## src/rtl/mod_checker_q_if.sv

```systemverilog
// rtl/mod_checker_q_if.sv - request/done handshake bundle for mod_checker_q
interface mod_checker_q_if #(
  parameter int INDEX_W = 3,
  parameter int CNT_W   = 3
);
  logic               en;
  logic [INDEX_W-1:0] index_in;
  logic               ready;
  logic               done;
  logic [INDEX_W-1:0] index_out;
  logic               done_ack;
  logic [CNT_W-1:0]   occupancy;

  modport master (
    output en, index_in, done_ack,
    input  ready, done, index_out, occupancy
  );

  modport slave (
    input  en, index_in, done_ack,
    output ready, done, index_out, occupancy
  );
endinterface

```

## src/rtl/mod_checker_q.sv

```systemverilog
// rtl/mod_checker_q.sv - in-order index queue releasing each entry LATENCY cycles after accept
// Optional counters done_count/drop_count enabled by MOD_CHECKER_Q_STATS_EN.
module mod_checker_q #(
  parameter int INDEX_W = 3,
  parameter int LATENCY = 4,
  parameter int DEPTH   = 4,
  parameter int CNT_W   = $clog2(DEPTH + 1)
) (
  input  logic             clk,
  input  logic             rst,
  mod_checker_q_if.slave   bus
`ifdef MOD_CHECKER_Q_STATS_EN
  ,
  output logic [15:0]      done_count,
  output logic [15:0]      drop_count
`endif
);
  localparam int              PTR_W   = $clog2(DEPTH);
  localparam logic [CNT_W-1:0] DEPTH_C = CNT_W'(DEPTH);
  localparam logic [7:0]      CD_INIT = 8'(LATENCY - 1);

  logic [INDEX_W-1:0] idx_mem [DEPTH];
  logic [7:0]         cnt_mem [DEPTH];
  logic [PTR_W-1:0]   wr_ptr;
  logic [PTR_W-1:0]   rd_ptr;
  logic [CNT_W-1:0]   occ;
  logic               push;
  logic               pop;
  logic               slot_free;
  logic               head_mature;

  assign bus.ready     = (occ < DEPTH_C);
  assign bus.occupancy = occ;
  assign push          = bus.en && bus.ready;
  assign slot_free     = !bus.done || bus.done_ack;
  assign head_mature   = (occ != '0) && (cnt_mem[rd_ptr] == 8'd0);
  assign pop           = head_mature && slot_free;

  // Index storage carries no reset; validity is implied by occupancy.
  always_ff @(posedge clk) begin
    if (push) idx_mem[wr_ptr] <= bus.index_in;
  end

  always_ff @(posedge clk) begin
    if (!rst) begin
      wr_ptr        <= '0;
      rd_ptr        <= '0;
      occ           <= '0;
      bus.done      <= 1'b0;
      bus.index_out <= '0;
      for (int i = 0; i < DEPTH; i++) cnt_mem[i] <= 8'd0;
    end else begin
      // Stale slots also count down; harmless since they are overwritten on push.
      for (int i = 0; i < DEPTH; i++) begin
        if (cnt_mem[i] != 8'd0) cnt_mem[i] <= cnt_mem[i] - 8'd1;
      end
      if (push) begin
        cnt_mem[wr_ptr] <= CD_INIT;
        wr_ptr          <= wr_ptr + 1'b1;
      end
      if (pop) begin
        rd_ptr        <= rd_ptr + 1'b1;
        bus.done      <= 1'b1;
        bus.index_out <= idx_mem[rd_ptr];
      end else if (slot_free) begin
        bus.done <= 1'b0;
      end
      case ({push, pop})
        2'b10:   occ <= occ + 1'b1;
        2'b01:   occ <= occ - 1'b1;
        default: occ <= occ;
      endcase
    end
  end

`ifdef MOD_CHECKER_Q_STATS_EN
  always_ff @(posedge clk) begin
    if (!rst) begin
      done_count <= 16'd0;
      drop_count <= 16'd0;
    end else begin
      if (bus.done && bus.done_ack) done_count <= done_count + 16'd1;
      if (bus.en && !bus.ready && drop_count != 16'hFFFF) drop_count <= drop_count + 16'd1;
    end
  end
`endif
endmodule

```

## src/flat_wrapper.sv

```systemverilog
// flat-port wrapper written by rule: the top's interface ports become plain ports
module mod_checker_q_flat 
#(
  parameter int INDEX_W = 3,
  parameter int LATENCY = 4,
  parameter int DEPTH   = 4,
  parameter int CNT_W   = $clog2(DEPTH + 1)
)
  (clk, rst, bus_en, bus_index_in, bus_done_ack, bus_ready, bus_done, bus_index_out, bus_occupancy);
  mod_checker_q_if #(.INDEX_W(INDEX_W), .CNT_W(CNT_W)) bus_i ();
  input  logic clk;
  input  logic rst;
  input wire logic [$bits(bus_i.en)-1:0] bus_en;
  input wire logic [$bits(bus_i.index_in)-1:0] bus_index_in;
  input wire logic [$bits(bus_i.done_ack)-1:0] bus_done_ack;
  output wire logic [$bits(bus_i.ready)-1:0] bus_ready;
  output wire logic [$bits(bus_i.done)-1:0] bus_done;
  output wire logic [$bits(bus_i.index_out)-1:0] bus_index_out;
  output wire logic [$bits(bus_i.occupancy)-1:0] bus_occupancy;
  assign bus_i.en = bus_en;
  assign bus_i.index_in = bus_index_in;
  assign bus_i.done_ack = bus_done_ack;
  assign bus_ready = bus_i.ready;
  assign bus_done = bus_i.done;
  assign bus_index_out = bus_i.index_out;
  assign bus_occupancy = bus_i.occupancy;
  mod_checker_q #(.INDEX_W(INDEX_W), .LATENCY(LATENCY), .DEPTH(DEPTH), .CNT_W(CNT_W)) u_core (.clk(clk), .rst(rst), .bus(bus_i));
endmodule
```

## config.mk

```make
export PLATFORM = ihp-sg13g2
export DESIGN_NAME = mod_checker_q_flat
export DESIGN_NICKNAME = d
export VERILOG_FILES = /design/src/rtl/mod_checker_q_if.sv /design/src/rtl/mod_checker_q.sv /design/src/flat_wrapper.sv
export SDC_FILE = /design/constraint.sdc
export NUM_CORES = 1
export LEC_CHECK = 0
export BUFFER_PORTS_ARGS = -buffer_cell sg13g2_buf_2
export CORE_ASPECT_RATIO = 0.9
export CORE_MARGIN = 22
export CORE_UTILIZATION = 54
export CTS_CLUSTER_DIAMETER = 150
export DETAILED_ROUTE_END_ITERATION = 12
export GPL_TIMING_DRIVEN = 0
export PLACE_DENSITY = 0.77
export SLEW_MARGIN = 10
export SYNTH_ARGS = -nofsm -noshare
export SYNTH_HDL_FRONTEND = slang
export SYNTH_SLANG_ARGS = --single-unit
export TNS_END_PERCENT = 50
```

## constraint.sdc

```tcl
create_clock -name clk -period 1.18 [get_ports clk]
set_input_delay 0.059 -clock clk [delete_from_list [all_inputs] [get_ports clk]]
set_output_delay 0.059 -clock clk [all_outputs]
set_load 0.01 [all_outputs]
```

Word-level counts from Yosys, hierarchy flattened
Memories as Yosys holds them, arrays and structs flattened. A register that Yosys moved wholly into a read port is not among the register bits.
Cells that the tools add are included.
{"block": "totals", "ff_bits": 8, "word_cells": 61, "mem_bits_rw": 44, "output_inout_bits": 8, "memories": 2, "input_bits": 7}
{"block": "classes", "n_addsub": 8, "muxes": 26, "n_bitwise": 4, "magnitude_cmp": 1, "eq_ne": 2, "reduce_logical": 14}
{"name": "u_core.cnt_mem", "depth": 4, "width": 8, "read_ports": 5, "rd_ports_with_merged_regs": 1, "wr": 5, "line": "mod_checker_q.sv:23", "source": "logic [7:0] cnt_mem [DEPTH];"}
{"name": "u_core.idx_mem", "depth": 4, "width": 3, "read_ports": 1, "rd_ports_with_merged_regs": 1, "wr": 1, "line": "mod_checker_q.sv:22", "source": "logic [INDEX_W-1:0] idx_mem [DEPTH];"}
{"op": "8-bit two-way mux", "count": 4}
{"op": "8-bit nonzero test", "count": 4}
{"op": "8-bit by 1-bit subtractor with 8-bit output, second input constant", "count": 4}
{"op": "1-bit two-way mux", "count": 19}
{"op": "8-bit zero test", "count": 1}
{"op": "3-bit case mux with 2 select lines", "count": 1}
{"op": "2-bit by 1-bit adder with 2-bit output, second input constant", "count": 2}
{"op": "2-bit two-way mux", "count": 2}
{"op": "1-bit bitwise OR", "count": 4}
{"op": "2-bit nonzero test", "count": 2}
{"op": "3-bit by 1-bit adder with 3-bit output, second input constant", "count": 1}
{"op": "1-bit logical AND", "count": 3}
{"op": "3-bit less-than comparator, second input constant", "count": 1}
{"op": "3-bit nonzero test", "count": 1}
{"op": "3-bit by 1-bit subtractor with 3-bit output, second input constant", "count": 1}
{"op": "2-bit by 1-bit == test with 1-bit output, second input constant", "count": 1}
{"op": "2-bit == test, second input constant", "count": 1}
{"op": "1-bit zero test", "count": 2}
{"op": "1-bit logical OR", "count": 1}

Depth between registers and ports, before layout
Gate-level depths: netlist of the first run.
{"block": "logic_depth", "ltp_word": 5, "ltp_mapped": 7, "depth_no_buf": 5}

Worst setup path before layout of the first run
Ideal clock, no wire load.
{"block": "synth_path", "path_kind": "register to register", "start": "memory u_core.cnt_mem[1][3]", "end": "register u_core.rd_ptr[0]", "path_slack_ns": 0.020, "arrival_time_ns": 1.034, "path_buffers": 2, "period_less_slack_ns": 1.160, "path_stages_with_launch": 8, "required_ns": 1.054, "setup_ns": 0.126, "path_cell_list": "dfrbpq_1 -> nor4_2 -> nand3_1 -> a221oi_1 -> buf_4 -> buf_8 -> nand3_1 -> a21oi_1"}
{"item": "start: declaration", "line": "mod_checker_q.sv:23"}
{"item": "end signal: assignment", "line": "mod_checker_q.sv:62", "source": "rd_ptr <= rd_ptr + 1'b1;"}
{"item": "end: declaration", "line": "mod_checker_q.sv:25", "source": "logic [PTR_W-1:0] rd_ptr;"}

==> flow_summary.yaml, run 1 <==
run_status:
  outcome: "complete, but fails checks"
  violations: "max-fanout violations, negative setup slack"
sta:
  setup_viol: 11
  hold_viol_final: 0
  final.setup.tns_ns: -1.847
  drv_fanout: 1
  post-route-period-util_pct: 117.3
  finalMaxSlewViolations: 0
  rsz0062_at_grt: "true"
  setup_ws_ns: -0.2040
  skew_ns: 0.009557
  fmax_mhz: 722.5
  relSlewSlack_pct: 86.71
  finalCriticalPeriod_ns: 1.384
  tightest_slew_ns: 0.3333
floorplan:
  num_tap_cells: 0
  die_x_um: 146.6
  fp.dieH_um: 136.3
  rows: 24
  start_util_pct: 55.11
  core_area_um2: 9275
  die_area_um2: 19970
  io_pins: 15
placed_design:
  dp_cells: 357
  place_area_um2: 5672
  hpwl_um: 5544
  gp_congestion: 0.4704
  numPortBuffers: 13
final_layout:
  seq_area_um2: 2803
  final_common_cell: "tiehi"
  drive_gt1_share_pct: 15.29
  stdcell_area_um2: 6474
  antenna_cells: 0
  multiInputGateArea_um2: 2201
  nets: 401
  fillers: 430
  area_growth_syn_to_layout_pct: 26.66
  stdcell_count: 399
  final_cell_mix: "tiehi (57), dfrbpq_1 (51), inv_1 (29), nor2_1 (25), a21oi_1 (25)"
clocking:
  cts_root_buf: "buf_4"
  cts.sinks: 57
  path_clk_slew_ns: 0.03
  h-tree-depth: 4
  clkLatencyLatePin_ns: 0.33
  cts_max_path_buffers: 2
  cts_buffers: 17
  cts_tree: "built"
worst_setup_path:
  cp.required_ns: 1.37
  crit_start: "u_core.cnt_mem[2][5]"
  path_buf_inv: 4
  path_class: "reg2reg"
  endpoint_kind: "register"
  cp.depth: 9
  crit_path_frequent_cell: "buf_16"
  ff2ff_path_depth: 9
  worstPathMaxFanout: 8
  setup.worst_path.start_class: "register"
  timing.rr.start: "u_core.cnt_mem[2][5]"
  cp.arrival_ns: 1.57
  crit_chain: "nor4_2, nand2_2, a221oi_1, buf_4, buf_8, buf_16, buf_16, nand3_1, a21oi_1"
  slowest_stage: "dfrbpq_2"
  critPathMaxStageDelay_ns: 0.20
  critical-path-top-delay-family: "simple AND/OR/NAND/NOR gates"
  r2r_slack_ns: -0.20
synthesis:
  syn_inst: 283
  avgSynthCellArea_um2: 18.06
  synth-compound-area-share_pct: 10.90
  yosysUniqueCellTypes: 31
  synth_mux_area_share_pct: 6.851
  synth_xor_area_share_pct: 3.692
  synth_comb_area_leader: "simple AND/OR/NAND/NOR gates"
  netlist_area_um2: 5111
  yosys.area.top_type_share_pct: 54.63
  synth_seq_area_share_pct: 54.63
  synthSimpleGateAreaFrac_pct: 19.84
  synthTopCellsByArea: "dfrbpq_1 (55%), a21oi_1 (4.6%), mux2_1 (4.6%)"
  synth_top_cell_by_area: "dfrbpq_1"
  synth_seq_cells: 57
  ys.warnings.count: 1
global_routing:
  grt_pass1_wl_um: 13290
  grt_max_degree: 17
  grt_overflow: 0
  grt_util_metal4_pct: 0.02424
  grtUsageTotal_pct: 6.029
  grt_busiest_layer: "Metal2"
  use_metal2_pct: 16.85
  use_metal3_pct: 8.481
  first_global_vias: 2224
  antenna_found_initial: 0
pwr:
  p_per_area_nw_per_um2: 1228
  clock_power_share_pct: 20.2
  p_sw_w: 0.002067
  cellInternalPower_w: 0.005884
  power_leakage_nw: 215.8
  combPwrFrac_pct: 33.2
  switching_share_pct: 26.00
  power_frac_seq_pct: 46.7
  vdd_drop_max_mv: 8.057
hold_path:
  min_path_type: "in2reg"
route:
  drtAntennaViolNets: 0
  wl_um: 8086
  route.metal4.wl_um: 161
  via_per_inst: 5.589
  first_pass_iters: 5
  wl_per_cell_um: 20.27
  metal2_length_um: 4851
  dr.first_iter.drc_count: 165
  vias: 2230
  routed-wl-metal3_um: 3056
  drc: 0
run:
  maxCapViolations: 0
[routing by layer]
metal | part of all wire [%] | up-vias
Metal1 | - | 1201
Metal3 | 38 | 51
Metal4 | 2.0 | 4
Metal2 | 60 | 974
Metal5 | 0.21 | -
[tightest hold or removal path, cell delays in order]
cell and delay (ns):
buf_1 0.14, buf_1 0.12, o21ai_1 0.04, inv_1 0.03
[per-stage QoR]
stage | setup slack [ns] | hold slack, ns | util, % | total power [W]
after detailed placement | -0.5054 | 0.2769 | 61.15 | 0.005715
after global placement | -0.1481 | 0.2780 | 60.76 | 0.005589
after floorplan | 0.01965 | 0.1882 | - | 0.005227
after CTS | -0.1695 | 0.08054 | 69.15 | 0.007896
final | -0.2040 | 0.09645 | 69.80 | 0.007952
after global routing | -0.2824 | 0.1087 | 69.80 | 0.008346
[power by group through the flow]
stage | combinational (W) | sequential [W] | clock, W
finish | 0.00264 | 0.00371 | 0.00160
global route | 0.00287 | 0.00376 | 0.00171
CTS | 0.00257 | 0.00370 | 0.00163
detailed placement | 0.00201 | 0.00371 | 0
global placement | 0.00190 | 0.00369 | 0
floorplan | 0.00158 | 0.00365 | 0
[synth_stat cells]
| cell | number |
|---|---|
| nand2_1 | 15 |
| dfrbpq_1 | 57 |
| o21ai_1 | 20 |
| xor2_1 | 3 |
| buf_4 | 2 |
| nand3b_1 | 2 |
| or2_1 | 6 |
| or4_1 | 1 |
| a21oi_1 | 26 |
| nand4_1 | 3 |
| inv_1 | 22 |
| and3_1 | 2 |
| nor2b_1 | 8 |
| tiehi | 1 |
| mux4_1 | 3 |
| xnor2_1 | 10 |
| buf_8 | 1 |
| nor2_2 | 2 |
| nor4_1 | 10 |
| nor2_1 | 26 |
| a21o_1 | 7 |
| a22oi_1 | 2 |
| a221oi_1 | 2 |
| nand2b_1 | 7 |
| buf_1 | 4 |
| and4_1 | 1 |
| mux2_1 | 13 |
| nand3_1 | 11 |
| nor3_1 | 10 |
| and2_1 | 3 |
| nor4_2 | 3 |
[state kept, by name, indices dropped and copies added (netlist names), named ones only]
signal                cells
u_core.bus.done           1
u_core.idx_mem           12
u_core.cnt_mem           32
u_core.rd_ptr             2
u_core.wr_ptr             2
u_core.bus.index_out      3
u_core.bus.occupancy      3
[how the worst min path moves through the flow]
stage               startpoint                 endpoint  slack [ns]  depth (start not counted)
6_report                   rst     u_core.cnt_mem[0][0]         0.1                          4
5_1_grt                    rst  u_core.bus.occupancy[0]        0.11                          3
4_1_cts                    rst     u_core.cnt_mem[0][0]        0.08                          4
3_5_place_dp   bus_index_in[1]     u_core.idx_mem[2][1]        0.28                          2
3_3_place_gp   bus_index_in[1]     u_core.idx_mem[2][1]        0.28                          2
2_1_floorplan  bus_index_in[0]     u_core.idx_mem[0][0]        0.19                          1
[cell families (layout without fill, tap and decap cells)]
family / Yosys count / in the layout
buffers and inverters: 29 / 89
xor gates and xnor gates: 13 / 13
AOI/OAI and AO/OA: 57 / 57
DFF: 57 / 57
other: 1 / 57
muxes: 16 / 16
and+or+nand+nor: 110 / 110
[final cells by class]
type,count,area share [%]
buffer,7,1.598
clock buffer,17,6.054
clock inverter,7,0.5886
inverter,22,1.850
multi-input combinational,196,34.00
sequential,57,43.30
tie,57,6.390
timing repair buffer,36,6.222
[repair_timing]
| action | CTS | global route |
|---|---|---|
| pin swaps | 15 | 9 |
| setup endpoints to repair | 44 | 41 |
| hold buffers | 5 | 0 |
| hold endpoints to repair | 14 | 0 |
| resized for setup | 22 | 5 |
| setup buffers | 7 | 6 |
Note: power is estimated with default switching activity, not from simulation.
==> inputs of run 2 (changes only) <==
--- a/config.mk
+++ b/config.mk
@@ -13,6 +13,7 @@
 export DETAILED_ROUTE_END_ITERATION = 12
 export GPL_TIMING_DRIVEN = 0
 export PLACE_DENSITY = 0.77
+export REMOVE_ABC_BUFFERS = 1
 export SLEW_MARGIN = 10
 export SYNTH_ARGS = -nofsm -noshare
 export SYNTH_HDL_FRONTEND = slang
==> run 2 against run 1 <==
The flow still finishes with violations (max-fanout violations, negative setup slack). Final area down 1.3%. Via count is essentially flat. Wire length down 1.1%. First-iteration DRC count down 33%. Combinational power decreased by 11%.
==> flow_summary.yaml, run 2 (synthesis results as in run 1) <==
global_routing:
  grtUsageTotal_pct: 5.993
  grt_busiest_layer: "Metal2"
  use_metal2_pct: 15.35
  grt_util_metal4_pct: 0
  grt_pass1_wl_um: 13410
  grt_overflow: 0
  grt_max_degree: 17
  antenna_found_initial: 0
  use_metal3_pct: 9.462
  first_global_vias: 2350
worst_setup_path:
  cp.required_ns: 1.39
  slowest_stage: "nor4_2"
  critPathMaxStageDelay_ns: 0.23
  path_class: "reg2reg"
  setup.worst_path.start_class: "register"
  endpoint_kind: "register"
  crit_chain: "nor4_2, a21oi_1, a221oi_1, buf_2, buf_4, and4_1, or4_1"
  cp.arrival_ns: 1.56
  path_buf_inv: 2
  critical-path-top-delay-family: "simple AND/OR/NAND/NOR gates"
  worstPathMaxFanout: 8
  r2r_slack_ns: -0.18
clocking:
  clkLatencyLatePin_ns: 0.32
  cts_buffers: 17
  cts.sinks: 57
  cts_tree: "built"
  cts_max_path_buffers: 2
  path_clk_slew_ns: 0.03
  cts_root_buf: "buf_4"
  h-tree-depth: 4
pwr:
  power_leakage_nw: 217.8
  p_per_area_nw_per_um2: 1200
  vdd_drop_max_mv: 9.504
final_layout:
  fillers: 441
  largest_register: "u_core.cnt_mem"
  final_cell_mix: "tiehi (57), dfrbpq_1 (53), inv_1 (29), a21oi_1 (26), nor2_1 (24)"
  largest_reg_flops: 32
  antenna_cells: 0
  drive_gt1_share_pct: 14.04
  nets: 401
  final_common_cell: "tiehi"
  area_growth_syn_to_layout_pct: 24.96
  largestRegisters: "u_core.cnt_mem: 32 flops, u_core.idx_mem: 12 flops"
route:
  routed-wl-metal3_um: 3354
  route.metal4.wl_um: 184
  vias: 2228
  drtAntennaViolNets: 0
  metal2_length_um: 4456
  first_pass_iters: 4
  wl_um: 7995
  via_per_inst: 5.584
  dr.first_iter.drc_count: 110
  drc: 0
  wl_per_cell_um: 20.04
sta:
  fmax_mhz: 737.7
  setup_viol: 11
  finalCriticalPeriod_ns: 1.356
  rsz0062_at_grt: "true"
  drv_fanout: 1
  skew_ns: 0.004508
  tightest_slew_ns: 0.3239
  final.setup.tns_ns: -1.452
  post-route-period-util_pct: 114.9
  relSlewSlack_pct: 87.08
  hold_viol_final: 0
  finalMaxSlewViolations: 0
  whs_ns: 0.01904
  setup_ws_ns: -0.1755
floorplan:
  die_x_um: 146.6
  io_pins: 15
  start_util_pct: 55.11
  num_tap_cells: 0
  die_area_um2: 19970
  core_area_um2: 9275
  rows: 24
  fp.dieH_um: 136.3
run:
  maxCapViolations: 0
placed_design:
  hpwl_um: 5534
  numPortBuffers: 14
  gp_congestion: 0.5046
  place_ws_ns: -0.3608
hold_path:
  min_path_type: "in2reg"
run_status:
  outcome: "complete, but fails checks"
  violations: "max-fanout violations, negative setup slack"
## run 2: area by class of cell
cell class	instances	area, µm²	area share (%)
multi-input cells	196	2172	34.01
clock inverters	7	38.10	0.5966
tie cells	57	413.7	6.477
inverters	22	119.8	1.875
flip-flops and latches	57	2800	43.84
repair buffers	43	451.8	7.074
clock buffers	17	391.9	6.136
## run 2: final timing paths
path	from	to	cells past startpoint
setup / recovery	u_core.cnt_mem[0][1]	u_core.bus.occupancy[1]	7
hold / removal	rst	u_core.cnt_mem[0][4]	3
setup reg to reg	u_core.cnt_mem[0][1]	u_core.bus.occupancy[1]	7
hold reg to reg	u_core.cnt_mem[0][7]	u_core.cnt_mem[0][7]	2
## run 2: tightest hold or removal path: stages
cell and delay [ns]:
buf_2 0.08, nand2b_1 0.11, a21oi_1 0.05
## run 2: repair_timing
item	CTS	global route
endpoints found under the hold margin	15	0
pin swaps	12	1
hold buffers	6	0
endpoints found under the setup margin	44	27
resized for setup	24	2
setup buffers	19	0
## run 2: power breakdown
| group | switching [W] | internal [W] |
|---|---|---|
| sequential | 0.000331 | 0.00340 |
| combinational | 0.00111 | 0.00123 |
| clock | 0.000563 | 0.00104 |
| total | 0.00200 | 0.00566 |
## run 2: stage by stage
stage | power, W | instances | cell area, µm² | utilization, %
after floorplan | 0.005062 | 332 | 5436 | -
after global placement | 0.005433 | 346 | 5563 | 59.98
after detailed placement | 0.005562 | 355 | 5628 | 60.68
after CTS | 0.007690 | 403 | 6410 | 69.11
after global routing | 0.008065 | 399 | 6387 | 68.86
final | 0.007665 | 399 | 6387 | 68.86
## run 2: routing by layer
metal	up-vias	part of all wire, %
Metal4	0	2.3
Metal2	983	56
Metal1	1205	-
Metal5	-	0
Metal3	40	42
==> inputs of run 3 (changes only) <==
--- a/config.mk
+++ b/config.mk
@@ -5,14 +5,15 @@
 export SDC_FILE = /design/constraint.sdc
 export NUM_CORES = 1
 export LEC_CHECK = 0
+export ABC_CLOCK_PERIOD_IN_PS = 1180
 export BUFFER_PORTS_ARGS = -buffer_cell sg13g2_buf_2
 export CORE_ASPECT_RATIO = 0.9
 export CORE_MARGIN = 22
-export CORE_UTILIZATION = 54
+export CORE_UTILIZATION = 48
 export CTS_CLUSTER_DIAMETER = 150
 export DETAILED_ROUTE_END_ITERATION = 12
 export GPL_TIMING_DRIVEN = 0
-export PLACE_DENSITY = 0.77
+export PLACE_DENSITY = 0.7
 export REMOVE_ABC_BUFFERS = 1
 export SLEW_MARGIN = 10
 export SYNTH_ARGS = -nofsm -noshare
==> run 3 against run 2 <==
The flow still finishes with violations (max-fanout violations, negative setup slack). Total power up 0.64%. Clock skew about the same. Largest cell class unchanged. Critical path type unchanged. Sequential share of layout area down 0.42 points.
==> flow_summary.yaml, run 3 (synthesis results as in run 1) <==
run_status:
  outcome: "complete, but fails checks"
  violations: "max-fanout violations, negative setup slack"
sta:
  finalMaxSlewViolations: 0
  drv_fanout: 1
  final.setup.tns_ns: -0.2923
  rsz0062_at_grt: "true"
  fmax_mhz: 794.1
  setup_ws_ns: -0.07924
  skew_ns: 0.004889
  tightest_slew_ns: 0.3098
  post-route-period-util_pct: 106.7
  finalCriticalPeriod_ns: 1.259
  hold_viol_final: 0
  relSlewSlack_pct: 87.65
  setup_viol: 6
final_layout:
  stdcell_area_um2: 6452
  largest_register: "u_core.cnt_mem"
  nets: 404
  seq_area_um2: 2801
  stdcell_count: 402
  area_growth_syn_to_layout_pct: 26.23
  final_cell_mix: "tiehi (57), dfrbpq_1 (52), inv_1 (29), a21oi_1 (26), nor2_1 (25)"
  drive_gt1_share_pct: 14.93
  largestRegisters: "u_core.cnt_mem: 32 flops, u_core.idx_mem: 12 flops"
  antenna_cells: 0
  largest_reg_flops: 32
  fillers: 530
  multiInputGateArea_um2: 2185
  final_common_cell: "tiehi"
floorplan:
  die_x_um: 152.8
  io_pins: 15
  die_area_um2: 21680
  rows: 25
  core_area_um2: 10250
  fp.dieH_um: 141.9
  num_tap_cells: 0
  start_util_pct: 49.86
route:
  vias: 2177
  drtAntennaViolNets: 0
  wl_per_cell_um: 20.28
  wl_um: 8151
  dr.first_iter.drc_count: 118
  via_per_inst: 5.415
  first_pass_iters: 4
  drc: 0
run:
  maxCapViolations: 0
global_routing:
  grt_overflow: 0
  grt_pass1_wl_um: 13260
  antenna_found_initial: 0
  grtUsageTotal_pct: 5.469
  first_global_vias: 2259
  grt_max_degree: 17
placed_design:
  gp_congestion: 0.5004
  place_ws_ns: -0.3453
  place_area_um2: 5628
  numPortBuffers: 14
  hpwl_um: 5736
  dp_cells: 355
worst_setup_path:
  endpoint_kind: "register"
  critPathMaxStageDelay_ns: 0.18
  worstPathMaxFanout: 5
  crit_path_frequent_cell: "nand3_1"
  slowest_stage: "dfrbpq_2"
  cp.required_ns: 1.38
  crit_chain: "nor4_2, nand3_1, a221oi_1, buf_2, buf_8, nand3_1, mux2_1"
  setup.worst_path.start_class: "register"
  path_class: "reg2reg"
  cp.arrival_ns: 1.46
clocking:
  h-tree-depth: 4
  cts_buffers: 17
  cts_tree: "built"
  path_clk_slew_ns: 0.03
  cts_root_buf: "buf_4"
  cts.sinks: 57
  clkLatencyLatePin_ns: 0.33
  cts_max_path_buffers: 2
pwr:
  vdd_drop_max_mv: 7.691
  p_per_area_nw_per_um2: 1196
  power_leakage_nw: 272.9
hold_path:
  min_path_type: "in2reg"
-- run 3: changes by cell type in the layout (fill, tap and decap cells not counted), sizes merged --
| cell | delta |
|---|---|
| buf | +3 |
-- run 3: per-layer routing --
layer | wire, µm | part of all wire (%) | GRT usage, % | vias to the layer above
Metal1 | - | - | - | 1209
Metal3 | 3515 | 43 | 8.769 | 29
Metal5 | 0 | 0 | 0 | -
Metal4 | 136 | 1.7 | 0 | 0
Metal2 | 4499 | 55 | 13.77 | 939
-- run 3: final cells by class --
class	instances	area share, %
Multi-Input combinational cell	196	33.86
Sequential cell	57	43.42
Clock buffer	17	6.074
Clock inverter	7	0.5906
Tie cell	57	6.412
Timing Repair Buffer	46	7.790
Inverter	22	1.856
-- run 3: stage by stage --
step / utilization, % / hold slack, ns / power [W]
floorplan: - / 0.1436 / 0.005062
global placement: 54.27 / 0.2778 / 0.005438
detailed placement: 54.90 / 0.2530 / 0.005594
CTS: 62.09 / 0.07164 / 0.007651
global route: 62.94 / 0.1100 / 0.008115
finish: 62.94 / 0.07971 / 0.007714
-- run 3: worst paths after layout --
| check | from | endpoint | slack, ns | depth (start not counted) |
|---|---|---|---|---|
| setup / recovery | u_core.cnt_mem[1][5] | register | -0.08 | 7 |
| hold / removal | rst | u_core.cnt_mem[3][1] | 0.08 | 4 |
| setup reg to reg | u_core.cnt_mem[1][5] | register | -0.08 | 7 |
| hold reg to reg | u_core.cnt_mem[1][7] | u_core.cnt_mem[1][7] | 0.30 | 2 |
-- run 3: timing repair --
action,CTS,global route
hold buffers,6,0
setup buffers,10,9
pin swaps,15,4
resized for setup,23,3
hold endpoints to repair,15,0
setup endpoints to repair,49,26
-- run 3: report_power, final --
| part | total (W) | internal [W] | switching [W] |
|---|---|---|---|
| registers | 0.00373 | 0.00340 | 0.000327 |
| logic | 0.00239 | 0.00126 | 0.00113 |
| clock network | 0.00160 | 0.00104 | 0.000560 |
| total | 0.00771 | 0.00570 | 0.00201 |
-- run 3: worst max-delay path: cells and delay by family (launching register included) --
family	cells	cell delay [ns]
mux	1	0.17
simple gates	3	0.39
buf+inv	2	0.24
compound gates	1	0.16
flops	1	0.18
